$ cat src/rtl/qcs_dyn_pre_gen_pkg.sv
// Shared types, constants and helpers for the qcs_dyn_pre_gen responder.
package qcs_dyn_pre_gen_pkg;

   typedef enum logic [1:0] {BW_20 = 2'd0, BW_40 = 2'd1, BW_80 = 2'd2, BW_RSV = 2'd3} bw_e;
   typedef enum logic [1:0] {GAMMA_P1 = 2'd0, GAMMA_PJ = 2'd1, GAMMA_M1 = 2'd2, GAMMA_MJ = 2'd3} gamma_e;
   typedef enum logic [1:0] {ST_IDLE, ST_ACTIVE, ST_DRAIN} state_e;

   localparam int unsigned LTF_AMP = 1024;

   // L-LTF sign table, bit set = -LTF_AMP. POS: tones 1..26 (bit 0 = tone 1).
   // NEG: tones 38..63, i.e. subcarriers -26..-1 (bit 0 = tone 38).
   localparam logic [25:0] LTF_POS_NEG = 26'b0000_1010_1100_1111_1010_1001_10;
   localparam logic [25:0] LTF_NEG_NEG = 26'b0000_1010_0110_0000_0101_0011_00;

   function automatic logic [1:0] ntx_shift(input logic [3:0] n);
      if (n >= 4'd8)      return 2'd3;
      else if (n >= 4'd4) return 2'd2;
      else if (n >= 4'd2) return 2'd1;
      else                return 2'd0;
   endfunction

endpackage

$ cat src/rtl/qcs_dyn_pre_gen_ltf_rom.sv
// 64-entry registered non-HT L-LTF tone table; real-valued, so only I is produced.
module qcs_dyn_pre_gen_ltf_rom
   import qcs_dyn_pre_gen_pkg::*;
#(
   parameter int SAMPLE_W = 12
) (
   input  logic                       clk,
   input  logic                       reset_n,
   input  logic [5:0]                 i_tone,
   output logic signed [SAMPLE_W-1:0] o_i
);

   localparam logic signed [SAMPLE_W-1:0] AMP = SAMPLE_W'(LTF_AMP);

   logic [5:0]                 w_pos_idx;
   logic [5:0]                 w_neg_idx;
   logic                       w_neg;
   logic                       w_zero;
   logic signed [SAMPLE_W-1:0] w_i;

   always_comb begin
      w_pos_idx = i_tone - 6'd1;
      w_neg_idx = i_tone - 6'd38;
      w_neg     = 1'b0;
      w_zero    = 1'b0;
      if (i_tone >= 6'd1 && i_tone <= 6'd26) begin
         w_neg = LTF_POS_NEG[w_pos_idx[4:0]];
      end else if (i_tone >= 6'd38) begin
         w_neg = LTF_NEG_NEG[w_neg_idx[4:0]];
      end else begin
         w_zero = 1'b1;
      end
      w_i = w_zero ? '0 : (w_neg ? -AMP : AMP);
   end

   always_ff @(posedge clk or negedge reset_n) begin
      if (!reset_n) o_i <= '0;
      else          o_i <= w_i;
   end

endmodule

$ cat src/rtl/qcs_dyn_pre_gen_rsp.sv
// Responder for qcs_dyn_pre_gen: 2-stage L-LTF tone reader with duplication, gamma, puncture and n_tx scaling.
// Optional read counter output rd_cnt enabled by `define QCS_DYN_PRE_GEN_RSP_STATS_EN.
module qcs_dyn_pre_gen_rsp
   import qcs_dyn_pre_gen_pkg::*;
#(
   parameter int ADDR_DW   = 8,
   parameter int BW_W      = 2,
   parameter int GAMMA_W   = 8,
   parameter int SUBBAND_W = 4,
   parameter int SAMPLE_W  = 12
) (
`ifdef QCS_DYN_PRE_GEN_RSP_STATS_EN
   output logic [15:0]                rd_cnt,
`endif
   input  logic                       clk,
   input  logic                       reset_n,
   input  logic                       nhtp_re,
   input  logic [ADDR_DW-1:0]         nhtp_raddr,
   input  logic [BW_W-1:0]            txconfig_bw,
   input  logic [BW_W-1:0]            sys_bw_mode,
   input  logic [SUBBAND_W-1:0]       config_mu_subband_present,
   input  logic [GAMMA_W-1:0]         config_gamma_rotation,
   input  logic [3:0]                 n_tx,
   input  logic                       nhtp_4ch,
   output logic                       nhtp_rvalid,
   output logic signed [SAMPLE_W-1:0] nhtp_rdata_i,
   output logic signed [SAMPLE_W-1:0] nhtp_rdata_q,
   output logic                       addr_err,
   output logic                       cfg_err
);

   localparam int SB_W = ADDR_DW - 6;

   state_e                r_state;
   logic                  r_drain_last;
   bw_e                   r_bw;
   logic [SUBBAND_W-1:0]  r_mask;
   logic [GAMMA_W-1:0]    r_gamma;
   logic [1:0]            r_shift;
   logic                  r_cfg_err;

   logic                  r_v1;
   logic [SB_W-1:0]       r_sb1;
   logic signed [SAMPLE_W-1:0] w_rom_i;

   logic [BW_W-1:0]       w_eff_bw;
   logic                  w_cfg_bad;

   always_comb begin
      w_eff_bw  = nhtp_4ch ? BW_W'(BW_80) : txconfig_bw;
      w_cfg_bad = (txconfig_bw == BW_W'(BW_RSV)) || (sys_bw_mode == BW_W'(BW_RSV)) ||
                  (w_eff_bw > sys_bw_mode);
   end

   // Config is only sampled on the IDLE->ACTIVE edge; DRAIN re-entry keeps it.
   always_ff @(posedge clk or negedge reset_n) begin
      if (!reset_n) begin
         r_state      <= ST_IDLE;
         r_drain_last <= 1'b0;
         r_bw         <= BW_20;
         r_mask       <= '0;
         r_gamma      <= '0;
         r_shift      <= '0;
         r_cfg_err    <= 1'b0;
      end else begin
         case (r_state)
            ST_IDLE: if (nhtp_re) begin
               r_state   <= ST_ACTIVE;
               r_bw      <= bw_e'(w_eff_bw);
               r_mask    <= config_mu_subband_present;
               r_gamma   <= config_gamma_rotation;
               r_shift   <= ntx_shift(n_tx);
               r_cfg_err <= w_cfg_bad;
            end
            ST_ACTIVE: if (!nhtp_re) begin
               r_state      <= ST_DRAIN;
               r_drain_last <= 1'b0;
            end
            ST_DRAIN: begin
               if (nhtp_re)           r_state      <= ST_ACTIVE;
               else if (r_drain_last) r_state      <= ST_IDLE;
               else                   r_drain_last <= 1'b1;
            end
            default: r_state <= ST_IDLE;
         endcase
      end
   end

   qcs_dyn_pre_gen_ltf_rom #(
      .SAMPLE_W (SAMPLE_W)
   ) u_rom (
      .clk     (clk),
      .reset_n (reset_n),
      .i_tone  (nhtp_raddr[5:0]),
      .o_i     (w_rom_i)
   );

   always_ff @(posedge clk or negedge reset_n) begin
      if (!reset_n) begin
         r_v1  <= 1'b0;
         r_sb1 <= '0;
      end else begin
         r_v1  <= nhtp_re;
         r_sb1 <= nhtp_raddr[ADDR_DW-1:6];
      end
   end

   logic [2:0]                 w_act_sb;
   logic                       w_addr_bad;
   logic                       w_kill;
   gamma_e                     w_gamma;
   logic signed [SAMPLE_W-1:0] w_src_q;
   logic signed [SAMPLE_W-1:0] w_rot_i;
   logic signed [SAMPLE_W-1:0] w_rot_q;
   logic signed [SAMPLE_W-1:0] w_sc_i;
   logic signed [SAMPLE_W-1:0] w_sc_q;

   always_comb begin
      case (r_bw)
         BW_20:   w_act_sb = 3'd1;
         BW_40:   w_act_sb = 3'd2;
         default: w_act_sb = 3'd4;
      endcase
      w_addr_bad = {1'b0, r_sb1} >= w_act_sb;
      w_kill     = w_addr_bad || !r_mask[r_sb1] || r_cfg_err;
      w_gamma    = gamma_e'(r_gamma[{r_sb1, 1'b0} +: 2]);
      w_src_q    = '0;
      case (w_gamma)
         GAMMA_PJ: begin w_rot_i = -w_src_q; w_rot_q =  w_rom_i; end
         GAMMA_M1: begin w_rot_i = -w_rom_i; w_rot_q = -w_src_q; end
         GAMMA_MJ: begin w_rot_i =  w_src_q; w_rot_q = -w_rom_i; end
         default:  begin w_rot_i =  w_rom_i; w_rot_q =  w_src_q; end
      endcase
      w_sc_i = w_rot_i >>> r_shift;
      w_sc_q = w_rot_q >>> r_shift;
   end

   always_ff @(posedge clk or negedge reset_n) begin
      if (!reset_n) begin
         nhtp_rvalid  <= 1'b0;
         nhtp_rdata_i <= '0;
         nhtp_rdata_q <= '0;
         addr_err     <= 1'b0;
      end else begin
         nhtp_rvalid  <= r_v1;
         addr_err     <= r_v1 && w_addr_bad;
         nhtp_rdata_i <= (r_v1 && !w_kill) ? w_sc_i : '0;
         nhtp_rdata_q <= (r_v1 && !w_kill) ? w_sc_q : '0;
      end
   end

   assign cfg_err = r_cfg_err;

`ifdef QCS_DYN_PRE_GEN_RSP_STATS_EN
   always_ff @(posedge clk or negedge reset_n) begin
      if (!reset_n)                          rd_cnt <= '0;
      else if (nhtp_re && r_state == ST_IDLE) rd_cnt <= 16'd1;
      else if (nhtp_re && rd_cnt != '1)      rd_cnt <= rd_cnt + 16'd1;
   end
`endif

endmodule

$ cat config.mk
export PLATFORM = asap7
export DESIGN_NAME = qcs_dyn_pre_gen_rsp
export DESIGN_NICKNAME = d
export VERILOG_FILES = /design/src/rtl/qcs_dyn_pre_gen_pkg.sv /design/src/rtl/qcs_dyn_pre_gen_ltf_rom.sv /design/src/rtl/qcs_dyn_pre_gen_rsp.sv
export SDC_FILE = /design/constraint.sdc
export NUM_CORES = 1
export LEC_CHECK = 0
export BUFFER_PORTS_ARGS = -buffer_cell BUFx2_ASAP7_75t_R
export CAP_MARGIN = 20
export CORE_UTILIZATION = 35
export CORNER = TC
export DETAILED_ROUTE_END_ITERATION = 10
export SLEW_MARGIN = 5
export SYNTH_ARGS = -nofsm -noshare
export SYNTH_HDL_FRONTEND = slang
export SYNTH_SLANG_ARGS = --single-unit
$ cat constraint.sdc
# times in ps, capacitances in fF
create_clock -name clk -period 510 [get_ports clk]
set_input_delay 102 -clock clk [delete_from_list [all_inputs] [get_ports clk]]
set_output_delay 102 -clock clk [all_outputs]
set_load 1 [all_outputs]
==> results of run 1 <==
state kept, by name, summed over array words and instances, names as in the netlist:
register / count
r_gamma: 8
nhtp_rdata_i: 5
nhtp_rdata_q: 5
r_mask: 4
r_bw: 2
r_sb1: 2
r_shift: 2
r_state: 2
u_rom.o_i: 2
addr_err: 1
cfg_err: 1
nhtp_rvalid: 1
r_drain_last: 1
r_v1: 1
worst min-delay path by stage:
stage,endpoint
global route,r_sb1[0]
CTS,r_sb1[1]
finish,r_sb1[1]
detailed placement,nhtp_rvalid
global placement,nhtp_rvalid
floorplan,nhtp_rvalid
cells in the final DEF (no fill, tap or decap):
master	n
BUFx2	49
INVx1	39
DFFASRHQNx1	37
TIEHIx1	37
AO21x1	28
TIELOx1	14
AND2x2	12
NOR2x1	12
AND4x1	11
OA21x2	9
AND3x1	9
OA211x2	8
NAND2x1	7
OR3x1	4
AO32x1	3
OR2x2	2
AOI21x1	2
BUFx10	2
XNOR2x1	1
INVx4	1
AO22x2	1
AOI22x1	1
AND5x1	1
AO31x2	1
AO222x2	1
OAI21x1	1
OA22x2	1
OR4x1	1
cells by family after synthesis:
logic type	count (synthesis)	share of synthesized area
buf+inv	60	0.116
simple gates	59	0.186
compound gates	56	0.203
flops	37	0.486
other cells	2	0.00303
xor+xnor	1	0.00607
final cells by class:
class | count | area [µm²]
Sequential cell | 37 | 14.0
Multi-Input combinational cell | 116 | 11.4
Tie cell | 51 | 2.23
Inverter | 40 | 1.79
Timing Repair Buffer | 43 | 3.13
Clock buffer | 8 | 0.846
Tap cell | 66 | 1.92
Fill cell | 476 | 45.0
report_power, final:
group	internal [mW]	switching [mW]	total, mW
logic	0.0244	0.0276	0.0520
registers	0.0769	0.00802	0.0850
clock network	0.0282	0.0271	0.0554
metal layers:
layer | vias to the layer above | part of all wire | wire [µm]
M1 | 805 | - | -
M2 | 1001 | 0.39 | 184
M3 | 117 | 0.44 | 209
M4 | 37 | 0.091 | 43
M5 | 0 | 0.072 | 34
M6 | 0 | 0 | 0
M7 | - | 0 | 0
critical path, delay by kind of cell (launching register included):
family / cells / cell delay [ps]
compound gates: 3 / 95
flops: 1 / 102
buf+inv: 1 / 18
simple gates: 1 / 52
==> results.toml, run 1 <==
[clock_network]
post-cts-setup-buffers = 0
hold_buffers = 0
post_cts_resized = 0
cts_tree = "built"
cts_max_path_buffers = 2
clk_pin_slew_ps = 33
numCtsBuffers = 5
h-tree-depth = 2
clock_latency_ps = 52
ctsRootBufferMaster = "BUFx2"
clock_sinks = 37

[sta]
fmax_ghz = 3.49
hold_violations = 0
slew_violations = 0
setup_viol = 0
fin_hold_ws_ps = 45.0
period_share = 0.562
rsz0062_at_grt = "no"
min_period_ps = 287
worst_slack_ps = 223
fin_setup_tns_ps = 0
skew_ps = 4.44
relSlewSlack = 0.460
worst_slew_pin_slew_ps = 173

[worst_setup_path]
reg2reg_depth = 5
ff2ff_setup_slack_ps = 223
arrival_ps = 322
cp_slowest_cell = "DFFASRHQNx1"
crit_fanout = 11
startpoint = "r_sb1[1]"
critPathMaxStageDelay_ps = 102
startpoint_type = "flop"
r2r-end = "nhtp_rdata_q[10]"
worstSetupPathType = "reg -> reg"
cp_cell_sequence = "INVx4 > AO22x2 > AOI22x1 > AND5x1 > AO31x2"
r2r_start = "r_sb1[1]"
required_ps = 545
crit_path_end_kind = "flop"
endpoint = "nhtp_rdata_q[10]"

[yosys]
yosysMostFrequentCell = "INVx1"
ys_seq_area_frac = 0.486
yosys_register_bits = 37
synthTopCellsByArea = "DFFASRHQNx1 (49%), AO21x1 (8.5%), INVx1 (5.9%), BUFx2 (4.6%), AND4x1 (3.9%)"
synthCells = 215
async_reset_ff_frac = 1.00
synth.avg_cell_area_um2 = 0.134
synth_top_area_share = 0.486
yosysWarnings = 1
yosysTopAreaCell = "DFFASRHQNx1"
synth_cell_types = 29
netlist_area_um2 = 28.8
ys.flop_type = "DFFASRHQNx1"
synth_commonest_cells = "INVx1 (39), DFFASRHQNx1 (37), AO21x1 (28)"

[global_routing]
m2_usage = 0.110
gr-usage-m4 = 0.0217
grt_overflow = 0
grt_start_max_net_pins = 38
use_m3 = 0.0840
grt_usage = 0.0485
busiest_layer = "M2"
grt_pass1_wl_um = 791
grt_pass1_vias = 1850

[drt]
dr.pass1.iters = 4
vias_per_cell = 5.43
drt-total-wl_um = 471
num_vias = 1960
first_iter_violations = 38
antenna_left = 0
drc = 0
wl_per_cell_um = 1.30

[die]
start_util = 0.359
die_x_um = 11.1
std_cell_rows = 33
coreArea_um2 = 80.4
io_pins = 59
die_area_um2 = 123
dieHeight_um = 11.1

[cells_and_area]
finalInstanceArea_um2 = 35.3
n_antenna_cell = 0
drive_gt1_frac = 0.295
fin_nets = 326
final_cells = 361
final_core_utilization = 0.440
area_growth_pct = 22.5

[power_and_ir_drop]
power.leakage_nw = 22.1
power_density_nw_per_um2 = 5440
ir_worst_vdd_v = 0.00107
power_mw = 0.192

[worst_hold_path]
whs_path_depth = 1
hold_class = "in -> reg"
hp-start = "nhtp_raddr[7]"

[placed_design]
io_buffers = 43
postPlaceCellArea_um2 = 34.5
preCtsSetupSlack_ps = 192
gp_congestion = 0.546
dp_hpwl_um = 365
dp.cells = 353

[job]
drv_cap = 0

[status]
status = "finished, final reports clean"
No activity file was read; power rests on OpenSTA's default activity.
==> run 2: changes to the inputs <==
--- a/config.mk
+++ b/config.mk
@@ -5,6 +5,7 @@
 export SDC_FILE = /design/constraint.sdc
 export NUM_CORES = 1
 export LEC_CHECK = 0
+export ABC_AREA = 1
 export BUFFER_PORTS_ARGS = -buffer_cell BUFx2_ASAP7_75t_R
 export CAP_MARGIN = 20
 export CORE_UTILIZATION = 35
==> constraint.sdc (replaced) <==
# times in ps, capacitances in fF
create_clock -name clk -period 240 [get_ports clk]
set_input_delay 48 -clock clk [delete_from_list [all_inputs] [get_ports clk]]
set_output_delay 48 -clock clk [all_outputs]
set_load 1 [all_outputs]
==> run 2 against run 1 <==
Effect of this change: the run now ends with setup timing unresolved; worst setup slack lost 240 ps; count of clock-buffer cells in the layout stayed put; non-clock buffer count rose by 18; synthesized cell count is 2.8% higher; final area grew 6.7%; area after synthesis up 2.7%; power grew 120%.
==> results.toml, run 2 <==
[yosys]
synthTopCellsByArea = "DFFASRHQNx1 (47%), NOR2x1 (8.6%), AO21x1 (8.3%), INVx1 (5.0%), BUFx2 (4.4%)"
synthCells = 221
ys.flop_type = "DFFASRHQNx1"
netlist_area_um2 = 29.6
yosysMostFrequentCell = "DFFASRHQNx1"
synth.avg_cell_area_um2 = 0.134
async_reset_ff_frac = 1.00
synth_top_area_share = 0.474
yosys_register_bits = 37
yosysWarnings = 1
synth_commonest_cells = "DFFASRHQNx1 (37), INVx1 (34), NOR2x1 (29)"
yosysTopAreaCell = "DFFASRHQNx1"
synth_cell_types = 26
ys_seq_area_frac = 0.474

[clock_network]
clk_pin_slew_ps = 31
clock_latency_ps = 51
cts_max_path_buffers = 2
ctsRootBufferMaster = "BUFx2"
h-tree-depth = 2
numCtsBuffers = 5
clock_sinks = 37
cts_tree = "built"

[worst_setup_path]
critPathMaxStageDelay_ps = 73
startpoint_type = "flop"
required_ps = 273
cp_slowest_cell = "DFFASRHQNx1"
crit_top_cell = "AOI21x1"
critPathBufInv = 1
cp_cell_sequence = "BUFx6f > OR2x2 > AOI21x1 > OAI21x1 > NOR2x2 > NOR2x1 > OR3x1 > AOI21x1"
arrival_ps = 294
crit_fanout = 9
crit_path_end_kind = "flop"
critPathTopFamily = "simple AND/OR/NAND/NOR gates"
worstSetupPathType = "reg -> reg"

[drt]
first_iter_violations = 24
drc = 0
num_vias = 1947
vias_per_cell = 5.06
antenna_left = 0
drt-total-wl_um = 460
dr.pass1.iters = 3
wl_per_cell_um = 1.19

[power_and_ir_drop]
power_density_nw_per_um2 = 11100
power.leakage_nw = 23.6
ir_worst_vdd_v = 0.00284

[sta]
fin_hold_ws_ps = 9.77
fmax_ghz = 3.84
setup_viol = 10
slew_violations = 0
period_share = 1.08
worst_slew_pin_slew_ps = 162
relSlewSlack = 0.495
rsz0062_at_grt = "yes"
hold_violations = 0
min_period_ps = 260
skew_ps = 4.27
worst_slack_ps = -20.1

[die]
io_pins = 59
std_cell_rows = 33
coreArea_um2 = 81.3
start_util = 0.364
die_area_um2 = 125
dieHeight_um = 11.2
die_x_um = 11.2

[cells_and_area]
drive_gt1_frac = 0.317
fin_nets = 350
ff_latch_area_um2 = 14.0
area_growth_pct = 27.3
largest_register_ffs = 8
final.fill_count = 453
reg_top3 = "r_gamma: 8 flops, nhtp_rdata_i: 5 flops, nhtp_rdata_q: 5 flops"
multi_input_area_um2 = 12.4
n_antenna_cell = 0
mostFrequentLayoutCells = "BUFx2 (54), DFFASRHQNx1 (37), TIEHIx1 (37)"
final_common_cell = "BUFx2"
largest_register = "r_gamma"

[global_routing]
grt_start_max_net_pins = 38
grt_pass1_vias = 1956
grt_pass1_wl_um = 815
grt_overflow = 0
grt_usage = 0.0489

[placed_design]
preCtsSetupSlack_ps = -23.5
gp_congestion = 0.512
io_buffers = 43
dp_hpwl_um = 369

[status]
status = "finished with violations"
failed_checks = "setup timing"

[worst_hold_path]
hold_class = "in -> reg"

[job]
drv_cap = 0
==> run 2: changes by cell type in the layout (fill, tap and decap cells not counted), sizes merged, moves of 3 or more <==
cell	previous run	this run
AND4	11	0
AND3	9	4
OA21	9	5
INV	40	36
NAND2	7	10
OA211	8	1
NOR2	12	31
AOI21	2	10
AO32	3	0
BUF	51	69
OAI21	1	11
==> run 2: stage by stage <==
stage	setup TNS (ps)	instance area (µm²)	total power, mW	utilization	cells
2_1_floorplan	-39.3	31.8	0.303	-	270
3_3_place_gp	-112	36.2	0.329	0.446	370
3_5_place_dp	-122	36.2	0.330	0.446	370
4_1_cts	-127	37.3	0.419	0.458	382
5_1_grt	-212	37.7	0.437	0.464	385
6_report	-144	37.7	0.417	0.464	385
==> run 2: power breakdown <==
group	switching [mW]	internal (mW)	total (mW)
sequential	0.0228	0.168	0.191
clock	0.0546	0.0334	0.0881
combinational	0.0728	0.0656	0.138
total	0.150	0.267	0.417
==> run 2: cells by family after synthesis <==
kind of cell,synth area share
XOR/XNOR,0.0108
other,0.00295
flip-flops,0.474
AO/OA/AOI/OAI,0.206
AND/OR/NAND/NOR,0.197
buffers and inverters,0.109
==> run 2: repair_timing <==
| item | CTS | global route |
|---|---|---|
| endpoints found under the setup margin | 10 | 10 |
| hold endpoints to repair | 3 | 0 |
| gates resized for setup | 6 | 2 |
| hold buffers | 3 | 0 |
| pin swaps | 5 | 1 |
| setup buffers | 1 | 3 |
==> run 2: layout make-up <==
class,instances,area share
Clock buffer,8,0.0155
Inverter,36,0.0433
Multi-Input combinational cell,126,0.329
Sequential cell,37,0.372
Tap cell,66,0.0510
Tie cell,51,0.0592
Timing Repair Buffer,61,0.130
==> run 2: worst register-to-register path: stages (launching register included) <==
cell         delay [ps]
DFFASRHQNx1          73
BUFx6f               30
OR2x2                27
AOI21x1              12
OAI21x1              15
NOR2x2               17
NOR2x1               17
OR3x1                37
AOI21x1              15
==> run 2: final timing paths <==
kind / start / end / slack (ps) / cells past startpoint
max in group asynchronous: reset_n / nhtp_rdata_q[9] / 183 / 1
max: r_sb1[0] / nhtp_rdata_q[9] / -20 / 8
min reg2reg: r_v1 / nhtp_rvalid / 51 / 1
min in group asynchronous: reset_n / r_drain_last / 20 / 1
max reg2reg: r_sb1[0] / nhtp_rdata_q[9] / -20 / 8
min: nhtp_raddr[6] / r_sb1[0] / 10 / 2
==> run 2: per-layer routing <==
layer | track usage | wire length [µm] | vias to the layer above
M3 | 0.0893 | 208 | 87
M1 | - | - | 824
M4 | 0.0266 | 46 | 34
M5 | 0.0206 | 29 | 0
M6 | 0 | 0 | 0
M7 | 0 | 0 | -
M2 | 0.105 | 176 | 1002
==> run 3: changes to the inputs <==
--- a/config.mk
+++ b/config.mk
@@ -6,7 +6,7 @@
 export NUM_CORES = 1
 export LEC_CHECK = 0
 export ABC_AREA = 1
-export BUFFER_PORTS_ARGS = -buffer_cell BUFx2_ASAP7_75t_R
+export BUFFER_PORTS_ARGS = -buffer_cell BUFx3_ASAP7_75t_R
 export CAP_MARGIN = 20
 export CORE_UTILIZATION = 35
 export CORNER = TC
==> run 3 against run 2 <==
Effect of this change: the flow still finishes with violations (setup timing); global-route usage barely moved; sequential power barely moved; power rose by 1.6%; via count rose by 0.10%; first-iteration DRC count rose by 130%; wire length rose by 1.5%; sequential share of layout area fell by 0.58 points; maximum frequency fell by 0.36%; register-to-register slack barely moved; count of clock-buffer cells in the layout did not move; critical endpoint is now nhtp_rdata_i[9]; largest power group unchanged; highest routed layer unchanged.
==> results.toml, run 3 (same netlist as run 2, synthesis figures left out) <==
[worst_setup_path]
crit_fanout = 9
crit_path_end_kind = "flop"
cp_cell_sequence = "BUFx6f > OR2x2 > AOI21x1 > OAI21x1 > NOR2x2 > NOR2x1 > OR3x1 > AOI21x1"
cp_slowest_cell = "DFFASRHQNx1"
r2r_start = "r_sb1[0]"
worstSetupPathType = "reg -> reg"
r2r-end = "nhtp_rdata_i[9]"
required_ps = 274
critPathMaxStageDelay_ps = 73
ff2ff_setup_slack_ps = -21
reg2reg_depth = 8
startpoint_type = "flop"
crit_top_cell = "AOI21x1"
arrival_ps = 295

[job]
drv_cap = 0

[sta]
setup_viol = 10
skew_ps = 4.21
hold_violations = 0
worst_slack_ps = -21.1
min_period_ps = 261
fmax_ghz = 3.83
rsz0062_at_grt = "yes"
fin_setup_tns_ps = -133
slew_violations = 0
period_share = 1.09
relSlewSlack = 0.660
worst_slew_pin_slew_ps = 109

[clock_network]
cts_max_path_buffers = 2
cts_tree = "built"
clk_pin_slew_ps = 32
h-tree-depth = 2
clock_latency_ps = 52
clock_sinks = 37
numCtsBuffers = 5
ctsRootBufferMaster = "BUFx2"

[cells_and_area]
reg_top3 = "r_gamma: 8 flops, nhtp_rdata_i: 5 flops, nhtp_rdata_q: 5 flops"
drive_gt1_frac = 0.316
finalInstanceArea_um2 = 38.3
area_growth_pct = 29.3
fin_nets = 351
n_antenna_cell = 0
final_core_utilization = 0.471
largest_register = "r_gamma"
mostFrequentLayoutCells = "BUFx3 (56), DFFASRHQNx1 (37), TIEHIx1 (37)"
final.fill_count = 441
final_common_cell = "BUFx3"
largest_register_ffs = 8

[power_and_ir_drop]
ir_worst_vdd_v = 0.00258
power.leakage_nw = 25.3
power_mw = 0.424
power_density_nw_per_um2 = 11100

[drt]
wl_m4_um = 46
wl_per_cell_um = 1.21
first_iter_violations = 56
dr.pass1.iters = 2
dr_wl_m3_um = 213
drt-total-wl_um = 467
vias_per_cell = 5.05
antenna_left = 0
drc = 0
num_vias = 1949
m2Wirelength_um = 171

[die]
coreArea_um2 = 81.3
std_cell_rows = 33
io_pins = 59
die_area_um2 = 125
die_x_um = 11.2
start_util = 0.364
dieHeight_um = 11.2

[global_routing]
grt_usage = 0.0494
grt_overflow = 0
grt_pass1_wl_um = 818
grt_pass1_vias = 1973
grt_start_max_net_pins = 38

[placed_design]
gp_congestion = 0.509
io_buffers = 43
postPlaceCellArea_um2 = 36.9
dp_hpwl_um = 369

[worst_hold_path]
hold_class = "in -> async"

[status]
failed_checks = "setup timing"
status = "finished with violations"
run 3: cell count changes in the layout (fill, tap and decap cells not counted):
cell    before  now
BUFx2       54   11
BUFx3       11   56
BUFx6f       4    3
NOR2x1      27   28
NOR2x2       4    3
run 3: final cells by class:
cell class | instances | area (µm²) | area share
tie | 51 | 2.23 | 0.0582
multi-input combinational | 126 | 12.3 | 0.322
sequential | 37 | 14.0 | 0.366
tap | 66 | 1.92 | 0.0502
clock buffer | 8 | 0.583 | 0.0152
timing repair buffer | 62 | 5.55 | 0.145
inverter | 36 | 1.63 | 0.0426
run 3: how the worst max path moves through the flow:
stage | slack, ps | end | from | depth (start not counted)
6_report | -21 | nhtp_rdata_i[9] | r_sb1[0] | 8
3_5_place_dp | -24 | nhtp_rdata_i[9] | r_sb1[0] | 8
3_3_place_gp | -21 | nhtp_rdata_i[9] | r_sb1[0] | 8
5_1_grt | -29 | nhtp_rdata_i[9] | r_sb1[0] | 8
2_1_floorplan | -10 | nhtp_rdata_i[7] | r_sb1[1] | 7
4_1_cts | -21 | nhtp_rdata_i[9] | r_sb1[0] | 8
run 3: per-layer routing:
metal | vias up | share of wire | global-route usage
M7 | - | 0 | 0
M6 | 0 | 0 | 0
M5 | 0 | 0.075 | 0.0260
M4 | 36 | 0.099 | 0.0266
M3 | 82 | 0.46 | 0.0913
M2 | 1005 | 0.37 | 0.101
M1 | 826 | - | -
run 3: worst max-delay path, delay by kind of cell (launching register included):
kind	cells	cell delay, ps
and+or+nand+nor	4	96
DFF	1	73
AOI/OAI and AO/OA	3	42
buffers and inverters	1	29
run 3: stage by stage:
step | setup WS, ps | hold slack (ps) | std cells
after floorplan | -9.55 | 26.8 | 270
after global placement | -21.0 | 52.1 | 370
after detailed placement | -24.1 | 52.1 | 370
after CTS | -21.1 | 4.36 | 382
after global routing | -28.9 | 1.85 | 386
final | -21.1 | 4.27 | 386
run 3: what timing repair did:
item | in CTS | in global routing
pin swaps | 8 | 2
hold endpoints to repair | 3 | 0
setup buffers | 1 | 4
setup endpoints to repair | 10 | 10
hold buffers | 3 | 0
resized for setup | 5 | 1
run 3: report_power, final:
| group | internal [mW] | switching, mW |
|---|---|---|
| clock | 0.0334 | 0.0569 |
| combinational | 0.0704 | 0.0723 |
| sequential | 0.168 | 0.0230 |
| total | 0.272 | 0.152 |
